<file path="src/rtl/spi_master.sv">
// SPI mode-3 master that alternately polls a gyroscope and an accelerometer,
// sending a read command and returning one data byte per transaction.
module spi_master #(
    parameter int         CLK_DIV    = 2,
    parameter int         GAP_CYCLES = 4,
    parameter logic [5:0] GYRO_ADDR  = 6'h0F,
    parameter logic [5:0] ACCEL_ADDR = 6'h00
) (
    input  logic       clk,
    input  logic       reset,
    output logic       read_ready,
    output logic [7:0] read_data,
    output logic       SCLK,
    output logic       MOSI,
    input  logic       MISO_G,
    output logic       SS_G,
    input  logic       MISO_A,
    output logic       SS_A
);

    localparam logic [2:0] ST_GAP   = 3'd0;
    localparam logic [2:0] ST_SETUP = 3'd1;
    localparam logic [2:0] ST_SHIFT = 3'd2;
    localparam logic [2:0] ST_HOLD  = 3'd3;
    localparam logic [2:0] ST_DONE  = 3'd4;

    localparam int MAXC = (CLK_DIV > GAP_CYCLES) ? CLK_DIV : GAP_CYCLES;
    localparam int CW   = (MAXC > 1) ? $clog2(MAXC) : 1;
    localparam logic [CW-1:0] DIV_LAST = CW'(CLK_DIV - 1);
    localparam logic [CW-1:0] GAP_LAST = CW'(GAP_CYCLES - 1);

    logic [2:0]    state, state_n;
    logic [CW-1:0] cnt, cnt_n;
    logic [3:0]    bit_idx, bit_n;
    logic          phase, phase_n;    // 0: SCLK low half, 1: SCLK high half
    logic          target, target_n;  // 0: gyro, 1: accel
    logic [7:0]    shreg;
    logic [7:0]    cmd_n;
    logic          active_n, mosi_n, sample;

    always_comb begin
        state_n  = state;
        cnt_n    = cnt + CW'(1);
        bit_n    = bit_idx;
        phase_n  = phase;
        target_n = target;
        case (state)
            ST_GAP: begin
                if (cnt == GAP_LAST) begin
                    state_n = ST_SETUP;
                    cnt_n   = '0;
                end
            end
            ST_SETUP: begin
                if (cnt == DIV_LAST) begin
                    state_n = ST_SHIFT;
                    cnt_n   = '0;
                    bit_n   = 4'd0;
                    phase_n = 1'b0;
                end
            end
            ST_SHIFT: begin
                if (cnt == DIV_LAST) begin
                    cnt_n = '0;
                    if (!phase) begin
                        phase_n = 1'b1;
                    end else if (bit_idx == 4'd15) begin
                        state_n = ST_HOLD;
                    end else begin
                        phase_n = 1'b0;
                        bit_n   = bit_idx + 4'd1;
                    end
                end
            end
            ST_HOLD: begin
                if (cnt == DIV_LAST) begin
                    state_n = ST_DONE;
                    cnt_n   = '0;
                end
            end
            ST_DONE: begin
                state_n  = ST_GAP;
                cnt_n    = '0;
                target_n = ~target;
            end
            default: begin
                state_n = ST_GAP;
                cnt_n   = '0;
            end
        endcase
    end

    // MISO is captured on the clock that raises SCLK; only the data half counts
    assign sample = (state == ST_SHIFT) && !phase && (cnt == DIV_LAST) && bit_idx[3];

    // Pin values are decoded from the next state so every output is a flop
    always_comb begin
        active_n = (state_n == ST_SETUP) || (state_n == ST_SHIFT) || (state_n == ST_HOLD);
        cmd_n    = {1'b1, 1'b0, (target_n ? ACCEL_ADDR : GYRO_ADDR)};
        case (state_n)
            ST_SETUP: mosi_n = cmd_n[7];
            ST_SHIFT: mosi_n = bit_n[3] ? 1'b0 : cmd_n[~bit_n[2:0]];
            ST_HOLD:  mosi_n = 1'b0;
            default:  mosi_n = 1'b1;
        endcase
    end

    always_ff @(posedge clk or negedge reset) begin
        if (!reset) begin
            state      <= ST_GAP;
            cnt        <= '0;
            bit_idx    <= '0;
            phase      <= 1'b0;
            target     <= 1'b0;
            shreg      <= '0;
            SCLK       <= 1'b1;
            MOSI       <= 1'b1;
            SS_G       <= 1'b1;
            SS_A       <= 1'b1;
            read_ready <= 1'b0;
            read_data  <= '0;
        end else begin
            state      <= state_n;
            cnt        <= cnt_n;
            bit_idx    <= bit_n;
            phase      <= phase_n;
            target     <= target_n;
            if (sample)
                shreg <= {shreg[6:0], (target ? MISO_A : MISO_G)};
            SCLK       <= !((state_n == ST_SHIFT) && !phase_n);
            MOSI       <= mosi_n;
            SS_G       <= !(active_n && !target_n);
            SS_A       <= !(active_n && target_n);
            read_ready <= (state_n == ST_DONE);
            if (state_n == ST_DONE)
                read_data <= shreg;
        end
    end

endmodule

</file>
<file path="config.mk">
export PLATFORM = ihp-sg13g2
export DESIGN_NAME = spi_master
export DESIGN_NICKNAME = d
export VERILOG_FILES = /design/src/rtl/spi_master.sv
export SDC_FILE = /design/constraint.sdc
export NUM_CORES = 1
export LEC_CHECK = 0
export ABC_CLOCK_PERIOD_IN_PS = 1000
export BUFFER_PORTS_ARGS = -buffer_cell sg13g2_buf_2
export CAP_MARGIN = 20
export CORE_UTILIZATION = 51
export CTS_CLUSTER_DIAMETER = 200
export DETAILED_ROUTE_END_ITERATION = 10
export PLACE_DENSITY = 0.77
export SYNTH_ARGS = -nofsm -noshare
export SYNTH_HDL_FRONTEND = slang
export SYNTH_SLANG_ARGS = --single-unit
export TNS_END_PERCENT = 100
</file>
<file path="constraint.sdc">
create_clock -name clk -period 1 [get_ports clk]
set_input_delay 0.05 -clock clk [delete_from_list [all_inputs] [get_ports clk]]
set_output_delay 0.05 -clock clk [all_outputs]
set_load 0.005 [all_outputs]
</file>
Word-level counts from Yosys, hierarchy flattened
Cells that the tools add are included.

Register bits: 32. Bits in latches: 0. Memory bits (writable): 0. ROM bits: 0. Bits of input ports: 4. Output and inout port bits: 13. Logic and storage cells: 71. Memories: 0.

Add/subtract/negate cells: 2. Multipliers: 0. Div/mod/pow operators: 0. $lt $le $gt $ge: 1. Equal/unequal tests: 11. Shifts and indexed selects: 0. Muxes and demuxes: 27. Bitwise logic cells: 2. Reduce and logical (&&, ||, !) cells: 16.

Operators by type and width (number): 4-bit two-way mux (5); 3-bit two-way mux (6); 3-bit by 2-bit == test with 1-bit output (second input constant) (4); 3-bit case mux with 4 select lines (1); 1-bit two-way mux (8); 4-bit case mux with 2 select lines (1); 3-bit by 1-bit == test with 1-bit output (second input constant) (2); 3-bit == test (second input constant) (2); 1-bit logical AND (6); 1-bit zero test (6); 4-bit by 1-bit adder with 4-bit output (second input constant) (1); 4-bit == test (second input constant) (1); 3-bit by 4-bit less-than comparator with 1-bit output (second input constant) (1); 2-bit two-way mux (2); 1-bit case mux with 2 select lines (2); 2-bit case mux with 2 select lines (1); 1-bit binary-select mux with 3-bit select (1); 3-bit zero test (1); 3-bit inverter (1); 3-bit OR reduction (1); 2-bit by 1-bit adder with 2-bit output (second input constant) (1); 2-bit by 1-bit == test with 1-bit output (second input constant) (1); 2-bit == test (second input constant) (1); 1-bit logical OR (2); 1-bit inverter (1).

Longest topological paths before layout
Gate-level depths: netlist of run 1.

Depth in word-level cells: 10. Depth in mapped cells: 7. Mapped depth without buffers: 5.

Least setup slack after synthesis of run 1
No wires, ideal clock.

Path kind: reg-to-reg. Start: reg cnt[0]. End: reg shreg[1]. Setup time: 122 ps. Arrival time: 880 ps. Data required time: 878 ps. Setup slack: -2 ps. Stages on the path, launching flop included: 6. Path buffers: 1. Clock period less this slack: 1002 ps. Cell sequence: dfrbpq_1 nand2b_2 nor3_2 and3_1 buf_8 mux2_1.

Longest elaborated chain between the ends: 3.

RTL lines: from (decl) (line 33) `logic [CW-1:0] cnt, cnt_n;`; from (signal assigned) (line 124) `cnt <= cnt_n;`; 2-bit by 1-bit == test with 1-bit output (line 94) `assign sample = (state == ST_SHIFT) && !phase && (cnt == DIV_LAST) && bit_idx[3];`; 1-bit logical AND (2 in a row) (line 94); to (signal assigned) (line 129) `shreg <= {shreg[6:0], (target ? MISO_A : MISO_G)};`; to (decl) (line 37) `logic [7:0] shreg;`.

Every way passes these cells. A chain may end at the register's enable or synchronous reset.

Worst setup path after layout of run 1
Start: reg cnt[1]. End: reg MOSI.

Longest elaborated chain between the ends: 8. Elaborated cells on any way between the ends: 17. Those cells by class: 4 x eq/ne; 12 x mux; 1 x bitwise.

RTL lines: 2-bit by 1-bit == test with 1-bit output (line 55, 63, 76); 4-bit two-way mux, on equally long branches (line 63, 55); 4-bit case mux with 2 select lines (line 47) `case (state)`; 3-bit inverter (line 102) `ST_SHIFT: mosi_n = bit_n[3] ? 1'b0 : cmd_n[~bit_n[2:0]];`; 1-bit binary-select mux with 3-bit select (line 102); 1-bit two-way mux (implied by the code) (line 102); 1-bit two-way mux (line 102); 1-bit case mux with 2 select lines (*) (line 100) `case (state_n)`; to (signal assigned) (line 131) `MOSI <= mosi_n;`; to (decl) (line 14) `output logic MOSI,`.

Mark *: on every way between the ends. The rest lies on a longest branch, timed or not. The select of a mux whose other input is x is not followed.

==> impl_metrics.ini, run 1 <==
[clock_tree]
clock_path_buffers = 2
cts_tree = built
cts.htree.levels = 3
ctsHoldBuffers = 0
clkTransAtPathRegs_ps = 40
cts_sinks = 31
root_buffer = buf_4
cts_buffers = 9
clk_latency_ps = 220

[die]
start_util = 0.5333
die_y_um = 105.9
placementRows = 18
die_x_um = 105.9
tap_cells = 0
core-area_mm2 = 0.004801
dieArea_mm2 = 0.01120
io_pins = 17

[grt]
grt_pass1_vias = 1147
grt.total_usage = 0.05962
overflow = 0
grt_pass1_wl_mm = 6.948
grt_max_degree = 9
antenna_found_initial = 0

[timing]
worst-slew-pin-transition_ps = 225.0
fin_crit_ps = 1020
drv_fanout = 0
holdWs_ps = 51.07
drv_slew = 0
finalClockSkew_ps = 3.011
max_freq_mhz = 980.4
hold_violations = 0
setup_tns_ps = -53.14
setup_violations = 7
finalCritPeriodShare = 1.020
slew-limit-headroom = 0.9103
finalWorstSetupSlack_ps = -20.03
rsz0062_at_grt = true

[pwr]
powerDensity_mw_per_mm2 = 736.0
leakage_nw = 125.4
peakVddDrop_mv = 4.069

[synthesis]
synth_cell_types = 29
synth_seq_cells = 31
netlist_area_mm2 = 0.002560
ys_top_cells_by_count = dfrbpq_1 (31), mux2_1 (16), nor2_1 (11), inv_1 (10), a21oi_1 (8)
synth_top_area_frac = 0.5932
ys_seq_area_frac = 0.5932
ys_warn_count = 1
synth_top_flop_cell = dfrbpq_1
ys_top_cells_by_area = dfrbpq_1 (59%), mux2_1 (11%), nor2_1 (3.1%)
syn_avg_cell_area_um2 = 20.65
syn_inst = 124
synth_fp_nets = 128
yosysMostFrequentCell = dfrbpq_1
yosys.area.top_type = dfrbpq_1

[place]
hpwl_mm = 3.153
dpl.cell_count = 164
place_congestion = 0.4729
portBuffers = 16
dpl_cell_area_mm2 = 0.002881

[final_layout]
drive_gt1_frac = 0.2556
fin_area_mm2 = 0.003097
nFillCells = 237
num_antenna_cells = 0
nets = 185
layout.cells.non_filler = 180
synthToLayoutAreaGrowth_pct = 20.98

[setup_path]
worstPathArrival_ps = 1120
critPathRequiredTime_ps = 1100
rrSetupSlack_ps = -20
reg2regPathDepth = 5
worstSetupPathType = register to register
timing.rr.end = MOSI
worst-path-max-fanout = 4
endpoint = MOSI
r2r-start = cnt[1]
cp-start-kind = register
startpoint = cnt[1]
critPathCaptureType = register

[detailed_routing]
routed_wl_mm = 4.256
ant_nets = 0
post_drt_wl_per_cell_um = 23.64
routed-via-count = 1102
via_per_inst = 6.122
drt_first_pass_iters = 4
drc = 0
drt-initial-drc-count = 66

[run_status]
status = finished with violations
violations = setup timing

[min_path]
hp-class = primary input to async pin

[job]
maxCapViolations = 0
==> cell usage in the layout (no fill, tap or decap), drive strengths merged <==
cell / count
buf: 59
dfrbpq: 31
mux2: 16
inv: 11
nor2: 11
a21oi: 8
nor2b: 5
o21ai: 5
nand2b: 5
nand2: 4
a221oi: 3
and2: 3
nor4: 3
nand3b: 2
or2: 2
a21o: 2
a22oi: 2
nor3: 2
nand4: 1
nand3: 1
xor2: 1
or3: 1
xnor2: 1
and3: 1
==> worst min path at each step <==
stage           from         end  slack, ps  cells after the start
4_1_cts        reset  bit_idx[0]         50                      1
5_1_grt        reset  bit_idx[0]         50                      1
6_report       reset  read_ready         50                      1
2_1_floorplan  reset        MOSI        150                      0
3_5_place_dp   reset  bit_idx[0]        280                      1
3_3_place_gp   reset  bit_idx[0]        280                      1
==> logic make-up (layout without fill, tap and decap cells) <==
| logic type | after synthesis | after routing | share of synthesized area |
|---|---|---|---|
| xor+xnor | 2 | 2 | 0.01134 |
| mux | 16 | 16 | 0.1134 |
| compound gates | 20 | 20 | 0.08148 |
| buf+inv | 14 | 70 | 0.04607 |
| flops | 31 | 31 | 0.5932 |
| simple gates | 41 | 41 | 0.1545 |
==> stage by stage <==
stage	setup WS, ps	util	power (mW)
2_1_floorplan	0.1384	-	1.658
3_3_place_gp	24.44	0.6002	1.681
3_5_place_dp	-34.77	0.6002	1.683
4_1_cts	-9.349	0.6349	2.295
5_1_grt	-96.85	0.6451	2.348
6_report	-20.03	0.6451	2.280
==> metal layers <==
metal | up-vias | GRT usage | wire length [um]
Metal5 | - | 0 | 0
Metal4 | 0 | 0 | 93
Metal3 | 38 | 0.08675 | 1822
Metal2 | 496 | 0.1609 | 2340
Metal1 | 568 | - | -
==> timing repair <==
action,CTS,global route
setup endpoints to repair,2,21
pin swaps,3,6
setup buffers,1,5
gates resized for setup,6,7
==> flip-flops by register name, summed over array words and instances, names as in the netlist, 2 cells and up <==
signal	flops
state	2
bit_idx	4
cnt	2
shreg	8
read_data	8
==> power breakdown <==
group | switching [mW] | internal, mW | total [mW]
logic | 0.0193 | 0.00916 | 0.0285
registers | 0.00284 | 1.64 | 1.64
clock network | 0.278 | 0.331 | 0.609
total | 0.300 | 1.98 | 2.28
==> cell type report <==
cell class                      instances  area [um^2]  share of cell area
Clock inverter                          1        5.443            0.001757
Multi-Input combinational cell         79        943.5              0.3046
Clock buffer                            9        130.6             0.04218
Inverter                               10        54.43             0.01757
Sequential cell                        31         1530              0.4938
Timing Repair Buffer                   50        433.6              0.1400
==> worst max-delay path, stage by stage (launching register included) <==
cell	delay, ps
dfrbpq_2	190
nand2b_2	150
nor4_2	230
o21ai_1	100
o21ai_1	100
a21o_1	130
Note: power is estimated with default switching activity, not from simulation.
==> run 2, diff against run 1 <==
--- a/config.mk
+++ b/config.mk
@@ -5,13 +5,15 @@
 export SDC_FILE = /design/constraint.sdc
 export NUM_CORES = 1
 export LEC_CHECK = 0
+export ABC_AREA = 1
 export ABC_CLOCK_PERIOD_IN_PS = 1000
 export BUFFER_PORTS_ARGS = -buffer_cell sg13g2_buf_2
 export CAP_MARGIN = 20
-export CORE_UTILIZATION = 51
+export CORE_UTILIZATION = 45
 export CTS_CLUSTER_DIAMETER = 200
 export DETAILED_ROUTE_END_ITERATION = 10
-export PLACE_DENSITY = 0.77
+export PLACE_DENSITY = 0.69
+export SETUP_SLACK_MARGIN = 0.3
 export SYNTH_ARGS = -nofsm -noshare
 export SYNTH_HDL_FRONTEND = slang
 export SYNTH_SLANG_ARGS = --single-unit
==> run 2 against run 1 <==
Effect of this change: the flow still finishes with violations (setup timing); total power grew 3.2%; flip-flop and latch count is the same; setup slack gained 0.56 ps; core utilization shrank 1.4 points; register-to-register slack is essentially flat; clock skew grew 2.5 ps; synthesized area grew 2.0%; worst hold slack lost 13 ps; via count grew 8.4%; critical path depth grew 5; synthesized cell count grew 30%; count of clock-buffer cells in the layout grew 5; largest cell class unchanged.
==> impl_metrics.ini, run 2 <==
[timing]
rsz0062_at_grt = true
drv_fanout = 0
setup_tns_ps = -31.50
finalCritPeriodShare = 1.019
worst-slew-pin-transition_ps = 198.3
finalWorstSetupSlack_ps = -19.47
drv_slew = 0
max_freq_mhz = 980.9
finalClockSkew_ps = 5.473
holdWs_ps = 38.32
fin_crit_ps = 1019
slew-limit-headroom = 0.9209
setup_violations = 2
hold_violations = 0

[detailed_routing]
wl_metal2_mm = 2.501
routed_wl_mm = 4.542
via_per_inst = 5.288
post_drt_wl_per_cell_um = 20.10
drt_first_pass_iters = 3
drt-initial-drc-count = 57
maxUsedRoutingLayer = Metal4
routed-via-count = 1195
drc = 0
ant_nets = 0
dr_wl_metal4_um = 200
wl_metal3_mm = 1.840

[clock_tree]
cts_tree = built
clock_path_buffers = 2
clkTransAtPathRegs_ps = 40
cts_sinks = 31
cts.htree.levels = 3
root_buffer = buf_4
clk_latency_ps = 220
cts_buffers = 9

[synthesis]
synth_fp_nets = 165
ys_warn_count = 1
netlist_area_mm2 = 0.002611
ys_seq_area_frac = 0.5817
yosys.area.top_type = dfrbpq_1
yosysMostFrequentCell = dfrbpq_1
syn_inst = 161
synth_top_flop_cell = dfrbpq_1
ys_top_cells_by_area = dfrbpq_1 (58%), nand2_1 (8.1%), nor2_1 (6.7%)
synth_cell_types = 20
ys_top_cells_by_count = dfrbpq_1 (31), nand2_1 (29), inv_1 (27), nor2_1 (24), a21oi_1 (10)
syn_avg_cell_area_um2 = 16.22
synth_seq_cells = 31
synth_top_area_frac = 0.5817

[run_status]
status = finished with violations
violations = setup timing

[grt]
grt_pass1_vias = 1245
grt_max_degree = 9
grt_pass1_wl_mm = 7.243
grt.total_usage = 0.05430
antenna_found_initial = 0
overflow = 0

[pwr]
swShare = 0.1358
powerDensity_mw_per_mm2 = 684.2
seqPwrFrac = 0.697
power_switching_uw = 319.5
p_int_mw = 2.033
peakVddDrop_mv = 6.056
combPwrFrac = 0.013
pwr-share-clk = 0.290
leakage_nw = 150.9

[setup_path]
worstPathArrival_ps = 1120
rrSetupSlack_ps = -20
worst-path-max-fanout = 5
r2r-start = state[1]
endpoint = MOSI
startpoint = state[1]
critPathCaptureType = register
timing.rr.end = MOSI
critPathRequiredTime_ps = 1100
cp-start-kind = register
worstSetupPathType = register to register
reg2regPathDepth = 10

[die]
dieArea_mm2 = 0.01236
die_x_um = 111.2
tap_cells = 0
die_y_um = 111.2
core-area_mm2 = 0.005447
io_pins = 17
placementRows = 19
start_util = 0.4793

[final_layout]
top_regs = read_data (8), shreg (8), bit_idx (4)
multi_input_area_mm2 = 0.001031
nets = 226
nFillCells = 273
num_antenna_cells = 0
layout_common_cells = buf_1 (33), dfrbpq_1 (27), inv_1 (22)
layout.cells.most_common = buf_1
regArea_mm2 = 0.001526
fin_area_mm2 = 0.003438
drive_gt1_frac = 0.4115
synthToLayoutAreaGrowth_pct = 31.69

[place]
place_congestion = 0.4536
dpl_cell_area_mm2 = 0.002901
hpwl_mm = 3.027
portBuffers = 16

[min_path]
hp-class = primary input to async pin

[job]
maxCapViolations = 0
run 2: how the worst min path moves through the flow:
stage               startpoint  cells past startpoint         end  slack, ps
CTS                      reset                      1  bit_idx[2]         30
global placement         reset                      1  bit_idx[2]        260
finish                   reset                      1  bit_idx[2]         40
detailed placement       reset                      1  bit_idx[2]        260
global route             reset                      1  bit_idx[2]         20
floorplan                reset                      0        MOSI        150
run 2: worst max-delay path, cell delays in order, from the launching register on:
cell and delay [ps]:
dfrbpq_2 220, inv_4 40, nor3_2 110, nand2_2 90
buf_8 100, nand2_2 50, nor2_2 40, nor2_2 90
nand2_2 60, nand2_1 40, a21oi_2 50
run 2: cell families (layout without fill, tap and decap cells):
kind of cell,Yosys count,count (layout),synth area share
simple gates,74,74,0.2363
compound gates,22,22,0.08270
buf+inv,31,96,0.07992
xor+xnor,1,1,0.005559
flops,31,31,0.5817
mux,2,2,0.01390
run 2: power by group through the flow:
stage	logic (mW)	registers [mW]	clock network [mW]
after detailed placement	0.0297	1.65	0
final	0.0300	1.64	0.683
after global routing	0.0335	1.64	0.755
after CTS	0.0298	1.64	0.700
after global placement	0.0282	1.65	0
after floorplan	0.00475	1.65	0
run 2: timing repair:
item                       CTS  global route
pin swaps                   11            10
resized for setup           30            21
hold buffers                 0             0
setup endpoints to repair   29            31
setup buffers                9             9
run 2: final cells by class:
cell class                 instances  area share
clock buffer                      14     0.04855
clock inverter                     1    0.001583
timing repair buffer              52      0.1541
sequential                        31      0.4438
inverter                          29     0.05224
multi-input combinational         99      0.2997
run 2: per-stage QoR:
step	utilization	total power, mW	worst slack, ps	cells
finish	0.6312	2.353	-19.47	226
global route	0.6312	2.427	-95.59	226
CTS	0.6019	2.367	0.2180	217
detailed placement	0.5326	1.683	-49.81	193
global placement	0.5326	1.682	-18.49	193
floorplan	-	1.659	3.899	161
run 2: per-layer routing:
metal / track usage / vias to the layer above
Metal1: - / 653
Metal2: 0.1392 / 512
Metal3: 0.08270 / 30
Metal4: 0.002723 / 0
Metal5: 0 / -
==> run 3, diff against run 2 <==
--- a/config.mk
+++ b/config.mk
@@ -13,6 +13,7 @@
 export CTS_CLUSTER_DIAMETER = 200
 export DETAILED_ROUTE_END_ITERATION = 10
 export PLACE_DENSITY = 0.69
+export RECOVER_POWER = 100
 export SETUP_SLACK_MARGIN = 0.3
 export SYNTH_ARGS = -nofsm -noshare
 export SYNTH_HDL_FRONTEND = slang
==> run 3 against run 2 <==
Effect of this change: the flow still finishes with violations (setup timing); setup slack is essentially flat; count of clock-buffer cells in the layout is the same; via count shrank 0.42%; critical path type unchanged; largest power group unchanged.
==> impl_metrics.ini, run 3 (synthesis gave the netlist of run 2 again) <==
[detailed_routing]
via_per_inst = 5.265
ant_nets = 0
drc = 0
routed-via-count = 1190
routed_wl_mm = 4.528
post_drt_wl_per_cell_um = 20.04
drt-initial-drc-count = 69
drt_first_pass_iters = 3

[timing]
max_freq_mhz = 980.9
drv_slew = 0
worst-slew-pin-transition_ps = 198.4
rsz0062_at_grt = true
finalWorstSetupSlack_ps = -19.47
setup_violations = 2
drv_fanout = 0
finalCritPeriodShare = 1.019
slew-limit-headroom = 0.9209
hold_violations = 0
fin_crit_ps = 1019
finalClockSkew_ps = 5.462

[die]
dieArea_mm2 = 0.01236
tap_cells = 0
placementRows = 19
io_pins = 17
die_y_um = 111.2
start_util = 0.4793
die_x_um = 111.2
core-area_mm2 = 0.005447

[place]
dpl_cell_area_mm2 = 0.002901
hpwl_mm = 3.027
place_congestion = 0.4536
portBuffers = 16

[grt]
metal3_usage = 0.08270
grt_max_degree = 9
grt_pass1_vias = 1245
use_metal4 = 0.002723
antenna_found_initial = 0
use_metal2 = 0.1392
grt.total_usage = 0.05430
grt-busiest-layer = Metal2
grt_pass1_wl_mm = 7.243
overflow = 0

[clock_tree]
clock_path_buffers = 2
clk_latency_ps = 220
cts_sinks = 31
cts.htree.levels = 3
clkTransAtPathRegs_ps = 40
root_buffer = buf_4
cts_buffers = 9
cts_tree = built

[pwr]
power_switching_uw = 319.3
p_total_mw = 2.352
combPwrFrac = 0.013
pwr-share-clk = 0.290
peakVddDrop_mv = 6.263
swShare = 0.1358
seqPwrFrac = 0.697
leakage_nw = 150.7
p_int_mw = 2.032
powerDensity_mw_per_mm2 = 688.4

[final_layout]
num_antenna_cells = 0
regArea_mm2 = 0.001526
nFillCells = 276
multi_input_area_mm2 = 0.001031
layout_common_cells = buf_1 (45), dfrbpq_1 (27), inv_1 (22)
top_regs = read_data (8), shreg (8), bit_idx (4)
synthToLayoutAreaGrowth_pct = 30.85
nets = 226
drive_gt1_frac = 0.3584
layout.cells.most_common = buf_1
fin_area_mm2 = 0.003417

[setup_path]
startpoint = state[1]
timing.rr.end = MOSI
r2r-start = state[1]
rrSetupSlack_ps = -20
worstPathArrival_ps = 1120
endpoint = MOSI
critPathCaptureType = register
reg2regPathDepth = 10
cp-start-kind = register
worstSetupPathType = register to register
critPathRequiredTime_ps = 1100
worst-path-max-fanout = 5

[run_status]
violations = setup timing
status = finished with violations

[job]
maxCapViolations = 0

[min_path]
hp-class = primary input to async pin
==> run 3: repair_timing <==
| item | in CTS | in global routing |
|---|---|---|
| setup buffers | 9 | 9 |
| setup endpoints to repair | 29 | 31 |
| resized for setup | 30 | 21 |
| pin swaps | 11 | 10 |
| hold buffers | 0 | 0 |
==> run 3: stage by stage <==
stage          cells  hold slack (ps)  TNS, ps  setup slack, ps    util
2_1_floorplan    161            147.0        0            3.899       -
3_3_place_gp     193            257.9   -18.49           -18.49  0.5326
3_5_place_dp     193            258.7   -49.81           -49.81  0.5326
4_1_cts          217            29.58        0           0.2180  0.6019
5_1_grt          226            72.95    -1058           -95.59  0.6272
6_report         226            88.09   -31.49           -19.47  0.6272
==> run 3: layer usage <==
layer	wire, um	vias up
Metal4	200	0
Metal5	0	-
Metal3	1830	30
Metal1	-	653
Metal2	2497	507
==> run 3: final cells by class <==
| class | instances | share of cell area |
|---|---|---|
| clock buffers | 14 | 0.04886 |
| repair buffers | 52 | 0.1487 |
| multi-input cells | 99 | 0.3016 |
| flip-flops and latches | 31 | 0.4466 |
| clock inverters | 1 | 0.001593 |
| inverters | 29 | 0.05258 |
==> run 3: power groups by stage <==
stage               clock (mW)  sequential [mW]  combinational (mW)
finish                   0.683             1.64              0.0295
global route             0.755             1.64              0.0330
CTS                      0.700             1.64              0.0298
detailed placement           0             1.65              0.0297
global placement             0             1.65              0.0282
floorplan                    0             1.65             0.00475
==> run 3: worst max-delay path: stages (launching register included) <==
cell	delay, ps
dfrbpq_2	220
inv_4	40
nor3_2	110
nand2_2	90
buf_8	100
nand2_2	50
nor2_2	40
nor2_2	90
nand2_2	60
nand2_1	40
a21oi_2	50
==> run 3: how the worst min path moves through the flow <==
stage | cells past startpoint | slack [ps] | endpoint
global route | 1 | 70 | bit_idx[2]
global placement | 1 | 260 | bit_idx[2]
CTS | 1 | 30 | bit_idx[2]
floorplan | 0 | 150 | MOSI
detailed placement | 1 | 260 | bit_idx[2]
finish | 1 | 90 | bit_idx[2]
